===== src/rtl/computer_pkg.sv =====
// Shared constants and state encoding for the byte computer's program memory loader.
// Latency: n/a (package only).
// Backpressure: n/a.
package computer_pkg;

    localparam int DW    = 8;   // data width
    localparam int AW    = 5;   // address width
    localparam int DEPTH = 32;  // memory words

    typedef enum logic [2:0] {
        ST_CLEAR = 3'd0,
        ST_HDR   = 3'd1,
        ST_LOAD  = 3'd2,
        ST_RUN   = 3'd3,
        ST_DUMP  = 3'd4
    } state_t;

endpackage


===== src/rtl/program_memory_loader_ram.sv =====
// 32x8 RAM with one synchronous write port and two asynchronous read ports (CPU, dump).
// Latency: write lands at the rising edge; reads are combinational (zero latency).
// Backpressure: none; the write port is owned by the loader's write mux.
//
// Ports:
//   clk                               write clock
//   i_we / i_waddr / i_wdata          single write port
//   i_raddr_cpu  -> o_rdata_cpu       CPU read port
//   i_raddr_dump -> o_rdata_dump      dump read port
module ram32x8
    import computer_pkg::*;
(
    input  logic          clk,
    input  logic          i_we,
    input  logic [AW-1:0] i_waddr,
    input  logic [DW-1:0] i_wdata,
    input  logic [AW-1:0] i_raddr_cpu,
    output logic [DW-1:0] o_rdata_cpu,
    input  logic [AW-1:0] i_raddr_dump,
    output logic [DW-1:0] o_rdata_dump
);

    // Contents are deliberately not reset; the loader zeroes them in CLEAR.
    logic [DW-1:0] r_mem [DEPTH];

    always_ff @(posedge clk) begin
        if (i_we) begin
            r_mem[i_waddr] <= i_wdata;
        end
    end

    assign o_rdata_cpu  = r_mem[i_raddr_cpu];
    assign o_rdata_dump = r_mem[i_raddr_dump];

endmodule


===== src/rtl/program_memory_loader.sv =====
// Clears memory, loads a program from a byte stream, runs the computer, then dumps all 32 bytes.
// Latency: CLEAR 32 cycles; one byte per handshake in LOAD/DUMP; CPU reads zero-latency.
// Backpressure: in_ready only in HDR/LOAD; dump holds out_data stable until out_ready.
//
// Ports:
//   clk, rst_n                         clock, async active-low reset
//   in_valid/in_ready/in_data          load stream (header byte = len-1, then len bytes)
//   cpu_start/cpu_halt                 run enable to / halt from the computer
//   cpu_addr/cpu_we/cpu_odata/cpu_idata computer memory port
//   out_valid/out_ready/out_data       dump stream
//   run_cycles, timeout, done          run statistics and dump completion pulse
module program_memory_loader
    import computer_pkg::*;
#(
    parameter logic [15:0] RUN_LIMIT = 16'hFFFF
) (
    input  logic          clk,
    input  logic          rst_n,
    input  logic          in_valid,
    output logic          in_ready,
    input  logic [DW-1:0] in_data,
    output logic          cpu_start,
    input  logic          cpu_halt,
    input  logic [AW-1:0] cpu_addr,
    input  logic          cpu_we,
    input  logic [DW-1:0] cpu_odata,
    output logic [DW-1:0] cpu_idata,
    output logic          out_valid,
    input  logic          out_ready,
    output logic [DW-1:0] out_data,
    output logic [15:0]   run_cycles,
    output logic          timeout,
    output logic          done
);

    state_t        r_state, w_next;
    logic [AW-1:0] r_ptr, w_ptr_nxt;
    logic [AW:0]   r_len, w_len_nxt;   // 1..32 needs one extra bit
    logic          r_start;
    logic          r_timeout, w_timeout_nxt;
    logic          r_done, w_done_nxt;
    logic [15:0]   r_run_cycles;

    logic          w_we;
    logic [AW-1:0] w_waddr;
    logic [DW-1:0] w_wdata;
    logic [DW-1:0] w_dump_rd;
    logic          w_in_hs, w_out_hs, w_limit;

    assign in_ready  = (r_state == ST_HDR) || (r_state == ST_LOAD);
    assign out_valid = (r_state == ST_DUMP);
    assign w_in_hs   = in_valid && in_ready;
    assign w_out_hs  = out_valid && out_ready;
    assign w_limit   = (r_run_cycles == RUN_LIMIT);

    // Next state, pointer and the clear/load/CPU write mux.
    always_comb begin
        w_next        = r_state;
        w_ptr_nxt     = r_ptr;
        w_len_nxt     = r_len;
        w_timeout_nxt = r_timeout;
        w_done_nxt    = 1'b0;
        w_we          = 1'b0;
        w_waddr       = r_ptr;
        w_wdata       = '0;
        case (r_state)
            ST_CLEAR: begin
                w_we      = 1'b1;
                w_ptr_nxt = r_ptr + 1'b1;
                if (r_ptr == AW'(DEPTH - 1)) begin
                    w_next = ST_HDR;
                end
            end
            ST_HDR: begin
                if (w_in_hs) begin
                    w_len_nxt = {1'b0, in_data[AW-1:0]} + 1'b1;
                    w_ptr_nxt = '0;
                    w_next    = ST_LOAD;
                end
            end
            ST_LOAD: begin
                if (w_in_hs) begin
                    w_we    = 1'b1;
                    w_wdata = in_data;
                    if ({1'b0, r_ptr} == r_len - 1'b1) begin
                        w_ptr_nxt = '0;
                        w_next    = ST_RUN;
                    end else begin
                        w_ptr_nxt = r_ptr + 1'b1;
                    end
                end
            end
            ST_RUN: begin
                w_we    = cpu_we;
                w_waddr = cpu_addr;
                w_wdata = cpu_odata;
                // Halt has priority over the cycle limit.
                if (cpu_halt) begin
                    w_timeout_nxt = 1'b0;
                    w_next        = ST_DUMP;
                end else if (w_limit) begin
                    w_timeout_nxt = 1'b1;
                    w_next        = ST_DUMP;
                end
            end
            ST_DUMP: begin
                if (w_out_hs) begin
                    w_ptr_nxt = r_ptr + 1'b1;
                    if (r_ptr == AW'(DEPTH - 1)) begin
                        w_done_nxt = 1'b1;
                        w_next     = ST_CLEAR;
                    end
                end
            end
            default: begin
                w_next    = ST_CLEAR;
                w_ptr_nxt = '0;
            end
        endcase
    end

    always_ff @(posedge clk or negedge rst_n) begin
        if (!rst_n) begin
            r_state      <= ST_CLEAR;
            r_ptr        <= '0;
            r_len        <= '0;
            r_start      <= 1'b0;
            r_timeout    <= 1'b0;
            r_done       <= 1'b0;
            r_run_cycles <= '0;
        end else begin
            r_state   <= w_next;
            r_ptr     <= w_ptr_nxt;
            r_len     <= w_len_nxt;
            r_timeout <= w_timeout_nxt;
            r_done    <= w_done_nxt;
            // Registered so it is high exactly on RUN cycles.
            r_start   <= (w_next == ST_RUN);
            if (r_state != ST_RUN && w_next == ST_RUN) begin
                r_run_cycles <= '0;
            end else if (r_state == ST_RUN && !w_limit) begin
                r_run_cycles <= r_run_cycles + 16'd1;
            end
        end
    end

    ram32x8 u_ram (
        .clk          (clk),
        .i_we         (w_we),
        .i_waddr      (w_waddr),
        .i_wdata      (w_wdata),
        .i_raddr_cpu  (cpu_addr),
        .o_rdata_cpu  (cpu_idata),
        .i_raddr_dump (r_ptr),
        .o_rdata_dump (w_dump_rd)
    );

    assign cpu_start  = r_start;
    assign out_data   = out_valid ? w_dump_rd : '0;
    assign run_cycles = r_run_cycles;
    assign timeout    = r_timeout;
    assign done       = r_done;

endmodule


===== config.mk =====
export PLATFORM = ihp-sg13g2
export DESIGN_NAME = program_memory_loader
export DESIGN_NICKNAME = d
export VERILOG_FILES = /design/src/rtl/computer_pkg.sv /design/src/rtl/program_memory_loader_ram.sv /design/src/rtl/program_memory_loader.sv
export SDC_FILE = /design/constraint.sdc
export NUM_CORES = 1
export LEC_CHECK = 0
export BUFFER_PORTS_ARGS = -buffer_cell sg13g2_buf_4
export CORE_ASPECT_RATIO = 0.8
export CORE_MARGIN = 25
export CORE_UTILIZATION = 55
export DETAILED_ROUTE_END_ITERATION = 7
export PLACE_DENSITY_LB_ADDON = 0.1
export SETUP_SLACK_MARGIN = 0.2
export SYNTH_ARGS = -nofsm -noshare
export SYNTH_HDL_FRONTEND = slang
export SYNTH_SLANG_ARGS = --single-unit
export TNS_END_PERCENT = 1

===== constraint.sdc =====
create_clock -name clk -period 4.5 [get_ports clk]
set_input_delay 0.675 -clock clk [delete_from_list [all_inputs] [get_ports clk]]
set_output_delay 0.675 -clock clk [all_outputs]
set_load 0.01 [all_outputs]

## Word level (Yosys, flattened, before mapping)

Memories as Yosys holds them, arrays and structs flattened.
Cells that the tools add are included.

| storage, ports and cells | value |
|---|---|
| register bits after elaboration | 33 |
| bits in writable memories | 256 |
| bits of input ports | 27 |
| output and inout port bits | 37 |
| word-level logic and storage cells | 66 |
| memories | 1 |

Memories:

| memory | words | width | rd ports | clocked after Yosys merged registers in | write ports | RTL line | RTL |
|---|---|---|---|---|---|---|---|
| u_ram.r_mem | 32 | 8 | 2 | 0 | 1 | program_memory_loader_ram.sv:24 | `logic [DW-1:0] r_mem [DEPTH];` |

| cells by class | value |
|---|---|
| add/sub/neg operators | 4 |
| equality and inequality tests | 12 |
| multiplexer cells | 29 |
| bitwise logic cells | 1 |
| reduce and logical (&&, ||, !) cells | 12 |

Operators with widths:

| cell | count |
|---|---|
| 16-bit 2-to-1 mux | 2 |
| 5-bit 2-to-1 mux | 5 |
| 5-bit case mux with 5 select lines | 1 |
| 3-bit 2-to-1 mux | 8 |
| 16-bit by 1-bit adder with 16-bit output, second input constant | 1 |
| 16-bit == test, second input constant | 1 |
| 8-bit 2-to-1 mux | 2 |
| 8-bit case mux with 2 select lines | 1 |
| 3-bit case mux with 5 select lines | 1 |
| 3-bit by 2-bit == test with 1-bit output, second input constant | 3 |
| 1-bit 2-to-1 mux | 8 |
| 5-bit by 1-bit adder with 6-bit output, second input constant | 1 |
| 5-bit by 6-bit == test with 1-bit output | 1 |
| 6-bit by 1-bit subtractor with 6-bit output, second input constant | 1 |
| 5-bit by 1-bit adder with 5-bit output, second input constant | 1 |
| 5-bit == test, second input constant | 1 |
| 1-bit logical AND | 4 |
| 2-bit inequality test, second input constant | 2 |
| 2-bit AND reduction | 2 |
| 4-bit AND reduction | 1 |
| 2-bit nonzero test | 2 |
| 3-bit by 1-bit == test with 1-bit output, second input constant | 1 |
| 3-bit == test, second input constant | 1 |
| 3-bit logical NOT | 1 |
| other kinds (6) | 6 |

## Depth between registers and ports, before layout

Gate-level depths: netlist of the first run.

| logic depth | value |
|---|---|
| word-level depth | 8 |
| mapped depth | 11 |

## Hierarchy

Synthesis of the first run repeated with hierarchy kept, for this count alone.

| unflattened totals | value |
|---|---|
| cells, all modules | 1,264 |
| area, all modules | 29,854.2 um2 |

Modules (own cells, without submodules):

| module | times used | cells an instance | area an instance (um2) | seq. area each (um2) |
|---|---|---|---|---|
| ram32x8 | 1 | 1,018 | 26,115.1 | 12,541.1 |
| program_memory_loader | 1 | 246 | 3,739.1 | 1,616.6 |

## Worst setup path after synthesis of the first run

Ideal clock, no wire load.

| path | value |
|---|---|
| path kind | input to output |
| from | input port cpu_addr[2] |
| to | output port cpu_idata[0] |
| arrival time | 1,748 ps |
| data required time | 3,825 ps |
| path slack | 2,077 ps |
| stages on the path | 6 |
| path through | buf_2 -> buf_2 -> buf_2 -> mux4_1 -> mux4_1 -> mux2_1 |

| on the way | value |
|---|---|
| word-level cells in the longest chain between the ends | 1 |

RTL lines:

| item | RTL line | RTL |
|---|---|---|
| from (decl) | program_memory_loader.sv:24 | `input logic [AW-1:0] cpu_addr,` |
| memory read 32 x 8 bit | - |  |
| to (decl) | program_memory_loader.sv:27 | `output logic [DW-1:0] cpu_idata,` |

No other way between the ends.

## Worst setup path after layout of the first run

| path | value |
|---|---|
| from | register r_ptr[2] |
| to | output port out_data[5] |

| on the way | value |
|---|---|
| word-level cells in the longest chain between the ends | 2 |

RTL lines:

| item | RTL line | RTL |
|---|---|---|
| from (decl) | program_memory_loader.sv:37 | `logic [AW-1:0] r_ptr, w_ptr_nxt;` |
| from (signal assigned) | program_memory_loader.sv:133 | `r_ptr <= w_ptr_nxt;` |
| memory read 32 x 8 bit | - |  |
| 8-bit 2-to-1 mux | program_memory_loader.sv:159 | `assign out_data = out_valid ? w_dump_rd : '0;` |
| to (decl) | program_memory_loader.sv:30 | `output logic [DW-1:0] out_data,` |

No other way between the ends.

==> PnR_summary.wiki, run 1 <==
{| class="wikitable"
! Metric !! Value
|-
| Post-CTS Setup Repair Bufs || 0
|-
| Layout cell share with drive strength beyond 1 || 8.65%
|-
| Fin nets || 1584
|-
| Final weighted congestion in routability-driven placement || around 0.51
|-
| Maximum number of pins on one net before global-route repair || 9
|-
| Setup violations, final || 0
|-
| Total number of vias || 10500
|-
| Worst Hold Depth || 2
|-
| Clk buf depth || 3
|-
| Relative max-transition margin || approximately 63%
|-
| Final ANT Viol Nets || 0
|-
| Run status || completed
|-
| Required time at the worst-slack endpoint || 3.83 ns
|-
| Via count of the first global-routing pass || 11000
|-
| Number of antenna diodes || 0
|-
| Leakage dissipation || 1440 nW
|-
| Max-cap check violation count || 0
|-
| Clock slew at the register clock pins of the worst setup and hold paths || 0.03 ns
|-
| I/O Pins || 64
|-
| Portion of the post-synthesis area used by sequential elements || 47.5%
|-
| Most frequent standard cell in the layout excluding fill and tap cells || dfrbpq_1
|-
| Crit. End Element || output port
|-
| F_max || 324 MHz
|-
| Count of TritonRoute iterations in the first routing pass || 4
|-
| Number of antenna violations at the first check in global routing || 0
|-
| Number of core rows || 54
|-
| Worst Hold Class || flip-flop to flip-flop
|-
| Area enclosed by the die boundary || 80200 um^2
|-
| Overflow after GRT || 0
|-
| Routed Wire Length || 60100 um
|-
| Max-fanout violation count || 0
|-
| Data arrival time of the worst path || 2.41 ns
|-
| Power share of the combinational group || 29.3%
|-
| Post-synthesis sequential element count || 289
|-
| Final Hold Viols || 0
|-
| Fill cells || around 2400
|-
| WL/cell || 38.6 um
|-
| Chip Height || 258 um
|-
| Most common flop cell mapped by yosys || dfrbpq_1
|-
| Critical Path Source Type || flip-flop
|-
| H-tree levels || 3
|-
| Clock tree from TritonCTS || built
|-
| Count of cells along the worst register-to-register path || 9
|-
| Core box area || 53000 um^2
|-
| Placed wire-length estimate after detailed placement || 44200 um
|-
| Critical Path Fanout Max || 8
|-
| Clk pwr share || 21.0%
|-
| Worst-Skew Late Latency || 0.32 ns
|-
| Power density of the placed cells || between 300 and 400 nW/um^2
|-
| Setup repair after global routing missed its margin || no
|-
| Library cell used as clock root buffer || buf_8
|-
| Slew @ Worst Pin || 0.933 ns
|-
| Fin Clk Skew || 0.0132 ns
|-
| Effective utilization at floorplan || 56.3%
|-
| Switching power of the nets || between 2 and 3 mW
|-
| Critical path class || flip-flop to output port
|-
| Design Power || approximately 11 mW
|-
| Origin of the worst setup path || r_ptr[2]
|-
| Area overhead of the layout relative to synthesis || 13.1%
|-
| Synthesized area divided by synthesized cell count || 24.3 um^2
|-
| First-pass GRT wire length || 88700 um
|-
| First-iteration detailed-routing DRC count || 605
|-
| Remaining DRCs || 0
|-
| Max-slew violations || 0
|-
| Sequential cell fraction of total power || 49.7%
|-
| Switching Share || 24.0%
|-
| Tot GR Track Use || roughly 10%
|-
| Final critical path time including I/O delays and setup || around 3.1 ns
|-
| Netlist area before placement || 29800 um^2
|-
| Number of well taps || 0
|-
| Number of warnings printed during yosys synthesis || 1
|-
| # resized after CTS || 0
|-
| Most frequent cells in the layout || 289 x dfrbpq_1, 278 x mux2_1, 256 x tiehi
|-
| Clock sink total || 289
|-
| Die X-Extent || 310 um
|-
| Setup_tns || 0 ns
|-
| Ratio of routed vias to standard cells || between 6 and 7
|-
| PortBufs || 63
|-
| Library cells used by synthesis || 39
|-
| Largest voltage drop on the vdd net || just under 6 mV
|-
| Number of buffers inserted by hold repair at cts || 0
|-
| Number of buffers inserted during clock tree synthesis || 46
|-
| Worst R2R Start || r_state[0]
|-
| Post-synthesis instance total || 1229
|-
| Final cycle utilization of the critical path || 68.5%
|-
| Hold_sp || timeout
|-
| Cell-internal power || 8.16 mW
|}
[path summary, 6_finish.rpt]
| path | to | slack (ns) |
|---|---|---|
| setup / recovery | out_data[5] | 1.42 |
| hold / removal | timeout | 0.29 |
| setup reg to reg | u_ram.r_mem[5][2] | 2.02 |
| hold reg to reg | timeout | 0.29 |
| max in group asynchronous | r_ptr[0] | 3.34 |
| min in group asynchronous | cpu_start | 0.56 |
[cell families (layout without fill, tap and decap cells)]
kind of cell    Yosys count  after routing  synth area share [%]
compound gates           93             93                  3.10
xor+xnor                 22             22                  1.07
buf+inv                 176            252                  6.42
flops                   289            289                  47.5
mux                     420            420                  35.1
other cells               1            256                0.0243
simple gates            228            228                  6.85
[sequential cells by signal, summed over array words and instances (netlist names)]
name	count
timeout	1
r_ptr	5
r_len	6
u_ram.r_mem	256
r_state	3
done	1
cpu_start	1
run_cycles	16
[cell usage after synthesis, drive strengths merged (5+ instances only)]
| master | instances | area [um^2] |
|---|---|---|
| a21oi | 39 | 386 |
| a221oi | 7 | 102 |
| and2 | 13 | 118 |
| buf | 155 | 1800 |
| dfrbpq | 289 | 14200 |
| inv | 21 | 116 |
| mux2 | 278 | 5040 |
| mux4 | 142 | 5410 |
| nand2 | 56 | 414 |
| nand2b | 12 | 109 |
| nand3 | 21 | 191 |
| nand4 | 5 | 54.4 |
| nor2 | 50 | 370 |
| nor2b | 11 | 114 |
| nor3 | 17 | 161 |
| nor4 | 13 | 196 |
| o21ai | 44 | 399 |
| or2 | 20 | 181 |
| xnor2 | 8 | 116 |
| xor2 | 14 | 203 |
[power by group through the flow]
stage / sequential, mW / combinational (mW) / clock, mW
after detailed placement: 5.36 / 3.12 / 0
after global routing: 5.42 / 3.34 / 2.35
final: 5.33 / 3.14 / 2.26
after floorplan: 5.13 / 2.64 / 0
after global placement: 5.35 / 3.08 / 0
after CTS: 5.33 / 3.13 / 2.25
[stage by stage]
stage | setup WS (ns) | cells | hold WS, ns | utilization [%] | area, um^2
after detailed placement | 1.56 | 1509 | 0.283 | 59.7 | 31600
final | 1.42 | 1560 | 0.292 | 63.6 | 33700
after CTS | 1.43 | 1560 | 0.292 | 63.6 | 33700
after floorplan | 2.08 | 1484 | 0.287 | - | 31700
after global routing | 1.26 | 1560 | 0.312 | 63.6 | 33700
after global placement | 1.58 | 1509 | 0.279 | 59.7 | 31600
[area by class of cell]
cell class	count	area (um^2)	area share, %
clock buffers	50	2070	6.15
flip-flops and latches	289	14200	42.0
tie cells	256	1860	5.51
inverters	21	116	0.344
repair buffers	180	1770	5.24
clock inverters	1	5.44	0.0161
multi-input cells	763	13700	40.8
[layer usage]
metal / track usage, % / wire, um / part of all wire [%]
Metal2: 22.1 / 29000 / 48
Metal3: 17.3 / 29800 / 50
Metal4: 0.0808 / 1390 / 2.3
Metal5: 0 / 0 / 0
[critical path: stages, from the launching register on]
cell and delay (ns):
dfrbpq_1 0.27, buf_1 0.20, buf_1 0.21, buf_1 0.22, buf_1 0.28, mux4_1 0.23
nor2b_1 0.11, a21oi_1 0.06, a221oi_1 0.20, a21oi_1 0.06, nor2_1 0.11, buf_4 0.13
Power figures use the tool's default switching activity.
==> run 2: changes to the inputs <==
==> constraint.sdc (replaced) <==
create_clock -name clk -period 2.9 [get_ports clk]
set_input_delay 0.435 -clock clk [delete_from_list [all_inputs] [get_ports clk]]
set_output_delay 0.435 -clock clk [all_outputs]
set_load 0.01 [all_outputs]
==> PnR_summary.wiki, run 2 (synthesis gave the netlist of run 1 again) <==
{| class="wikitable"
! Metric !! Value
|-
| Hold slack final || 0.281 ns (-0.0116 ns)
|-
| # resized after CTS || 0 (unchanged)
|-
| Cell-internal power || 12.7 mW (+55%)
|-
| Routed Metal2 length || 29300 um (+1.3%)
|-
| Remaining DRCs || 0 (unchanged)
|-
| Die X-Extent || 310 um (unchanged)
|-
| Switching power of the nets || 4.02 mW (+56%)
|-
| Data arrival time of the worst path || 1.98 ns (-0.43 ns)
|-
| Area overhead of the layout relative to synthesis || 14.0%
|-
| Max-cap check violation count || 0 (unchanged)
|-
| Chip Height || 258 um (unchanged)
|-
| Final weighted congestion in routability-driven placement || 0.508 (+0.42%)
|-
| Final ANT Viol Nets || 0 (unchanged)
|-
| WL/cell || 38.4 um (-0.32%)
|-
| Routed wire length on Metal3 || 30100 um (+0.96%)
|-
| Setup violations, final || 0 (unchanged)
|-
| Maximum number of pins on one net before global-route repair || 9 (unchanged)
|-
| Design Power || 16.7 mW (+56%)
|-
| Number of buffers inserted by hold repair at cts || 0 (unchanged)
|-
| First-pass GRT wire length || 89100 um (+0.50%)
|-
| Placed wire-length estimate after detailed placement || 45600 um (+3.2%)
|-
| F_max || around 410 MHz
|-
| Clk buf depth || 3 (unchanged)
|-
| Clock sink total || 289 (unchanged)
|-
| Final cycle utilization of the critical path || 83.3%
|-
| First-iteration detailed-routing DRC count || 638 (+5.5%)
|-
| Count of TritonRoute iterations in the first routing pass || 5 (+1)
|-
| Clock slew at the register clock pins of the worst setup and hold paths || 0.03 ns (about the same)
|-
| Library cell used as clock root buffer || buf_8
|-
| Max reg flops || 256 (unchanged)
|-
| Power share of the combinational group || 29.6% (+0.3 points)
|-
| Setup repair after global routing missed its margin || no
|-
| Largest voltage drop on the vdd net || 8.60 mV (+47%)
|-
| Core box area || 53000 um^2 (unchanged)
|-
| Number of buffers inserted during clock tree synthesis || 46 (unchanged)
|-
| Number of core rows || 54 (unchanged)
|-
| Run status || completed
|-
| Critical Path Source Type || flip-flop
|-
| Leakage dissipation || 1420 nW (-1.2%)
|-
| I/O Pins || 64 (unchanged)
|-
| Number of well taps || 0 (unchanged)
|-
| Sum of Metal4 wire segment lengths after detailed routing || 1360 um (-2.2%)
|-
| Final critical path time including I/O delays and setup || 2.42 ns
|-
| Slew @ Worst Pin || 0.807 ns (-0.125 ns)
|-
| Most frequent standard cell in the layout excluding fill and tap cells || dfrbpq_1
|-
| Effective utilization at floorplan || 56.3% (unchanged)
|-
| Total number of vias || 10700 (+2.4%)
|-
| Clk pwr share || 20.9% (about the same)
|-
| Relative max-transition margin || 67.8% (+5.0 points)
|-
| Overflow after GRT || 0 (unchanged)
|-
| Routed Wire Length || 61100 um (+1.6%)
|-
| Fin nets || 1614 (+1.9%)
|-
| Critical Path Fanout Max || 8 (unchanged)
|-
| Final Hold Viols || 0 (unchanged)
|-
| Tot GR Track Use || 9.79% (+0.031 points)
|-
| Post-CTS Setup Repair Bufs || 0 (unchanged)
|-
| Sequential cell fraction of total power || 49.5% (-0.2 points)
|-
| Crit. End Element || output port
|-
| Max-fanout violation count || 0 (unchanged)
|-
| Number of antenna violations at the first check in global routing || 0 (unchanged)
|-
| Area enclosed by the die boundary || 80200 um^2 (unchanged)
|-
| Worst-Skew Late Latency || 0.32 ns (about the same)
|-
| Max-slew violations || 0 (unchanged)
|-
| Fin Clk Skew || 0.00982 ns (-0.00340 ns)
|-
| PortBufs || 63 (unchanged)
|-
| Power density of the placed cells || 491 nW/um^2 (+54%)
|-
| Switching Share || 24.1% (+0.12 points)
|-
| Utilization after layout || 64.1% (+0.53 points)
|-
| Required time at the worst-slack endpoint || 2.47 ns (-1.36 ns)
|-
| Critical path class || flip-flop to output port
|-
| Register with the most flip-flops || u_ram.r_mem
|-
| H-tree levels || 3 (unchanged)
|-
| Ratio of routed vias to standard cells || 6.74 (+0.44%)
|-
| Via count of the first global-routing pass || 11300 (+2.6%)
|-
| Number of antenna diodes || 0 (unchanged)
|-
| Clock tree from TritonCTS || built
|-
| Most frequent cells in the layout || 289 x dfrbpq_1, 278 x mux2_1, 256 x tiehi
|-
| Worst Hold Class || input pin to flip-flop
|-
| Layout cell share with drive strength beyond 1 || 9.56% (+0.91 points)
|-
| Setup_tns || 0 ns (unchanged)
|}
run 2: cell types whose count changed in the layout (fill, tap and decap cells not counted):
cell,before,now
buf_1,116,129
buf_2,1,14
buf_8,9,10
buf_4,63,66
run 2: layout make-up:
type / count / area, um^2
tie cells: 256 / 1860
clock buffers: 50 / 2070
fillers: 2437 / 19000
clock inverters: 1 / 5.44
inverters: 21 / 116
multi-input cells: 763 / 13700
repair buffers: 210 / 2040
flip-flops and latches: 289 / 14200
run 2: worst paths after layout:
path                       startpoint            endpoint  slack, ns  cells past startpoint
max                          r_ptr[2]         out_data[7]       0.48                      9
min                          cpu_halt             timeout       0.28                      2
max reg2reg                r_state[1]  u_ram.r_mem[18][5]       0.62                      9
min reg2reg                   timeout             timeout       0.31                      2
max in group asynchronous       rst_n            r_len[0]       2.09                      3
min in group asynchronous       rst_n       run_cycles[1]       0.31                      1
run 2: metal layers:
layer   part of all wire (%)  vias up  global-route usage [%]
Metal1                     -     5344                       -
Metal2                    48     5137                    21.8
Metal3                    49      215                    17.6
Metal4                   2.2       18                 0.00538
Metal5                  0.54        -                   0.131
run 2: power groups by stage:
| stage | logic [mW] | clock network (mW) | registers [mW] |
|---|---|---|---|
| after floorplan | 4.09 | 0 | 7.96 |
| after global placement | 4.85 | 0 | 8.28 |
| after detailed placement | 4.89 | 0 | 8.30 |
| after CTS | 4.92 | 3.50 | 8.26 |
| after global routing | 5.24 | 3.66 | 8.39 |
| final | 4.94 | 3.49 | 8.27 |
run 2: through the flow:
step                std cells  instance area, um^2  setup slack [ns]
floorplan                1484                31700             0.957
global placement         1539                31900             0.584
detailed placement       1539                31900             0.567
CTS                      1590                34000             0.484
global route             1590                34000             0.358
finish                   1590                34000             0.484
run 2: critical path, stage by stage, from the launching register on:
cell and delay [ns]:
dfrbpq_1 0.24, buf_1 0.22, buf_1 0.39, mux4_1 0.32, mux2_1 0.14, nor2_1 0.07, a21oi_1 0.05, a21oi_1 0.10
nor2_1 0.05, buf_4 0.09
==> run 3: changes to the inputs <==
==> constraint.sdc (replaced) <==
create_clock -name clk -period 2.2 [get_ports clk]
set_input_delay 0.33 -clock clk [delete_from_list [all_inputs] [get_ports clk]]
set_output_delay 0.33 -clock clk [all_outputs]
set_load 0.01 [all_outputs]
==> PnR_summary.wiki, run 3 (synthesis gave the netlist of run 1 again) <==
{| class="wikitable"
! Metric !! Value
|-
| Run status || completed
|-
| Chip Height || 258 um (unchanged)
|-
| Critical path, cell by cell || buf_8 > buf_8 > buf_2 > mux4_1 > mux4_1 > nand2_1 > a21oi_1 > buf_4
|-
| PortBufs || 63 (unchanged)
|-
| Setup violations, final || 0 (unchanged)
|-
| Top delay family on crit path || multiplexers
|-
| First-iteration detailed-routing DRC count || 621 (-2.7%)
|-
| Remaining DRCs || 0 (unchanged)
|-
| Via count of the first global-routing pass || 11400 (+1.3%)
|-
| Setup repair after global routing missed its margin || yes
|-
| Number of core rows || 54 (unchanged)
|-
| Max-slew violations || 0 (unchanged)
|-
| Final Hold Viols || 0 (unchanged)
|-
| Register with the most flip-flops || u_ram.r_mem
|-
| Number of buffers inserted during clock tree synthesis || 46 (unchanged)
|-
| Tot GR Track Use || 9.96% (+0.16 points)
|-
| Number of well taps || 0 (unchanged)
|-
| Setup_tns || 0 ns (unchanged)
|-
| Critical Path Fanout Max || 8 (unchanged)
|-
| Power density of the placed cells || 643 nW/um^2 (+31%)
|-
| Hold slack final || 0.197 ns (-0.0840 ns)
|-
| Final critical path time including I/O delays and setup || 1.99 ns
|-
| Effective utilization at floorplan || 56.3% (unchanged)
|-
| Number of antenna diodes || 0 (unchanged)
|-
| Required time at the worst-slack endpoint || 1.87 ns (-0.60 ns)
|-
| Area enclosed by the die boundary || 80200 um^2 (unchanged)
|-
| Most used routing layer in global routing || Metal2
|-
| Final cycle utilization of the critical path || roughly nine tenths
|-
| Die X-Extent || 310 um (unchanged)
|-
| Core box area || 53000 um^2 (unchanged)
|-
| Max incr delay on CP || 0.27 ns (-0.12 ns)
|-
| H-tree levels || 3 (unchanged)
|-
| Count of TritonRoute iterations in the first routing pass || 4 (-1)
|-
| WL/cell || 37.8 um (-1.7%)
|-
| Slowest cell on crit path || mux4_1
|-
| Max-cap check violation count || 0 (unchanged)
|-
| Ratio of routed vias to standard cells || 6.58 (-2.3%)
|-
| Clock sink total || 289 (unchanged)
|-
| Worst-Skew Late Latency || 0.31 ns (about the same)
|-
| Placed wire-length estimate after detailed placement || 46300 um (+1.7%)
|-
| Most frequent cells in the layout || 286 x dfrbpq_1, 278 x mux2_1, 256 x tiehi
|-
| Relative max-transition margin || 70.0% (+2.2 points)
|-
| Non-filler cells, final || 1628 (+2.4%)
|-
| Grt Metal3 use || 17.8% (+0.25 points)
|-
| Layout cell share with drive strength beyond 1 || 12.8% (+3.3 points)
|-
| Data arrival time of the worst path || 1.66 ns (-0.32 ns)
|-
| Number of antenna violations at the first check in global routing || 0 (unchanged)
|-
| Fin nets || 1652 (+2.4%)
|-
| Clk buf depth || 3 (unchanged)
|-
| Clock slew at the register clock pins of the worst setup and hold paths || 0.03 ns (about the same)
|-
| F_max || 501 MHz
|-
| Most frequent standard cell in the layout excluding fill and tap cells || dfrbpq_1
|-
| Area overhead of the layout relative to synthesis || 16.3%
|-
| Design Power || 22.3 mW (+34%)
|-
| Maximum number of pins on one net before global-route repair || 9 (unchanged)
|-
| Utilization after layout || 65.4% (+1.3 points)
|-
| Max-fanout violation count || 0 (unchanged)
|-
| Fin Clk Skew || 0.0121 ns (+0.00227 ns)
|-
| Slew @ Worst Pin || 0.753 ns (-0.0545 ns)
|-
| Final weighted congestion in routability-driven placement || 0.514 (+1.2%)
|-
| Leakage dissipation || 1390 nW (-1.8%)
|-
| Worst Hold Class || input pin to flip-flop
|-
| Critical Path Source Type || flip-flop
|-
| Fraction of Metal4 tracks used by global routing || 0.140% (+0.13 points)
|-
| Max reg flops || 256 (unchanged)
|-
| Fill cells || 2369 (-2.8%)
|-
| Library cell used as clock root buffer || buf_8
|-
| Routed Wire Length || 61500 um (+0.68%)
|-
| I/O Pins || 64 (unchanged)
|-
| Final ANT Viol Nets || 0 (unchanged)
|-
| Total number of vias || 10700 (+0.047%)
|-
| Crit. End Element || output port
|-
| Post-placement cell count || 1570 (+2.0%)
|-
| Clock tree from TritonCTS || built
|-
| Largest voltage drop on the vdd net || 9.97 mV (+16%)
|-
| WP buf/inv || 4 (+1)
|-
| Overflow after GRT || 0 (unchanged)
|-
| Critical path class || flip-flop to output port
|-
| GR Layer Usage Metal2 || 22.3% (+0.42 points)
|-
| First-pass GRT wire length || 90500 um (+1.6%)
|}
==> run 3: cell count changes in the layout (fill, tap and decap cells not counted) <==
cell      before  now
nor4_2         5    6
inv_1         21   19
or2_2          0    1
buf_1        129  118
or2_1         20   19
buf_4         66   74
nand2_2        2    3
dfrbpq_1     289  286
buf_8         10   28
dfrbpq_2       0    3
buf_2         14   37
nand2_1       54   53
nor4_1         8    7
inv_2          1    3
==> run 3: worst register-to-register path, stage delays in order (launching register included) <==
cell	delay, ns
dfrbpq_1	0.26
nand2_2	0.12
nor2_2	0.18
buf_1	0.18
nand3b_1	0.10
o21ai_1	0.07
nand2_1	0.24
nor2_1	0.20
buf_1	0.28
mux2_1	0.23
==> run 3: power by group <==
group / switching [mW] / internal, mW / total (mW)
clock network: 1.57 / 3.00 / 4.57
logic: 2.70 / 4.16 / 6.86
registers: 1.07 / 9.82 / 10.9
total: 5.34 / 17.0 / 22.3
==> run 3: metal layers <==
metal / wire (um) / part of all wire, %
Metal5: 113 / 0.18
Metal4: 1220 / 2.0
Metal3: 30600 / 50
Metal2: 29600 / 48
==> run 3: final cells by class <==
| type | instances | area, um^2 | area share (%) |
|---|---|---|---|
| Sequential cell | 289 | 14200 | 40.8 |
| Multi-Input combinational cell | 763 | 13800 | 39.7 |
| Timing Repair Buffer | 248 | 2710 | 7.82 |
| Clock buffer | 50 | 2070 | 5.97 |
| Tie cell | 256 | 1860 | 5.36 |
| Inverter | 21 | 120 | 0.345 |
| Clock inverter | 1 | 5.44 | 0.0157 |
==> run 3: metrics by stage <==
stage	area, um^2	worst slack [ns]
3_5_place_dp	32300	0.199
5_1_grt	34700	0.108
2_1_floorplan	31700	0.467
6_report	34700	0.206
4_1_cts	34600	0.181
3_3_place_gp	32300	0.205
==> run 3: repair_timing <==
item                                   4_1_cts  5_1_grt
endpoints found under the hold margin        0        0
gates resized for setup                     30        9
setup buffers                                2        5
setup endpoints to repair                    8       87
hold buffers                                 0        0
pin swaps                                    2        3
==> run 3: worst paths after layout <==
kind / cells past startpoint / start / end / slack [ns]
min in group asynchronous: 1 / rst_n / run_cycles[1] / 0.21
hold reg to reg: 2 / timeout / timeout / 0.31
hold / removal: 2 / cpu_halt / timeout / 0.20
setup / recovery: 8 / r_ptr[2] / out_data[0] / 0.21
max in group asynchronous: 3 / rst_n / done / 1.47
setup reg to reg: 9 / r_state[1] / u_ram.r_mem[17][6] / 0.22
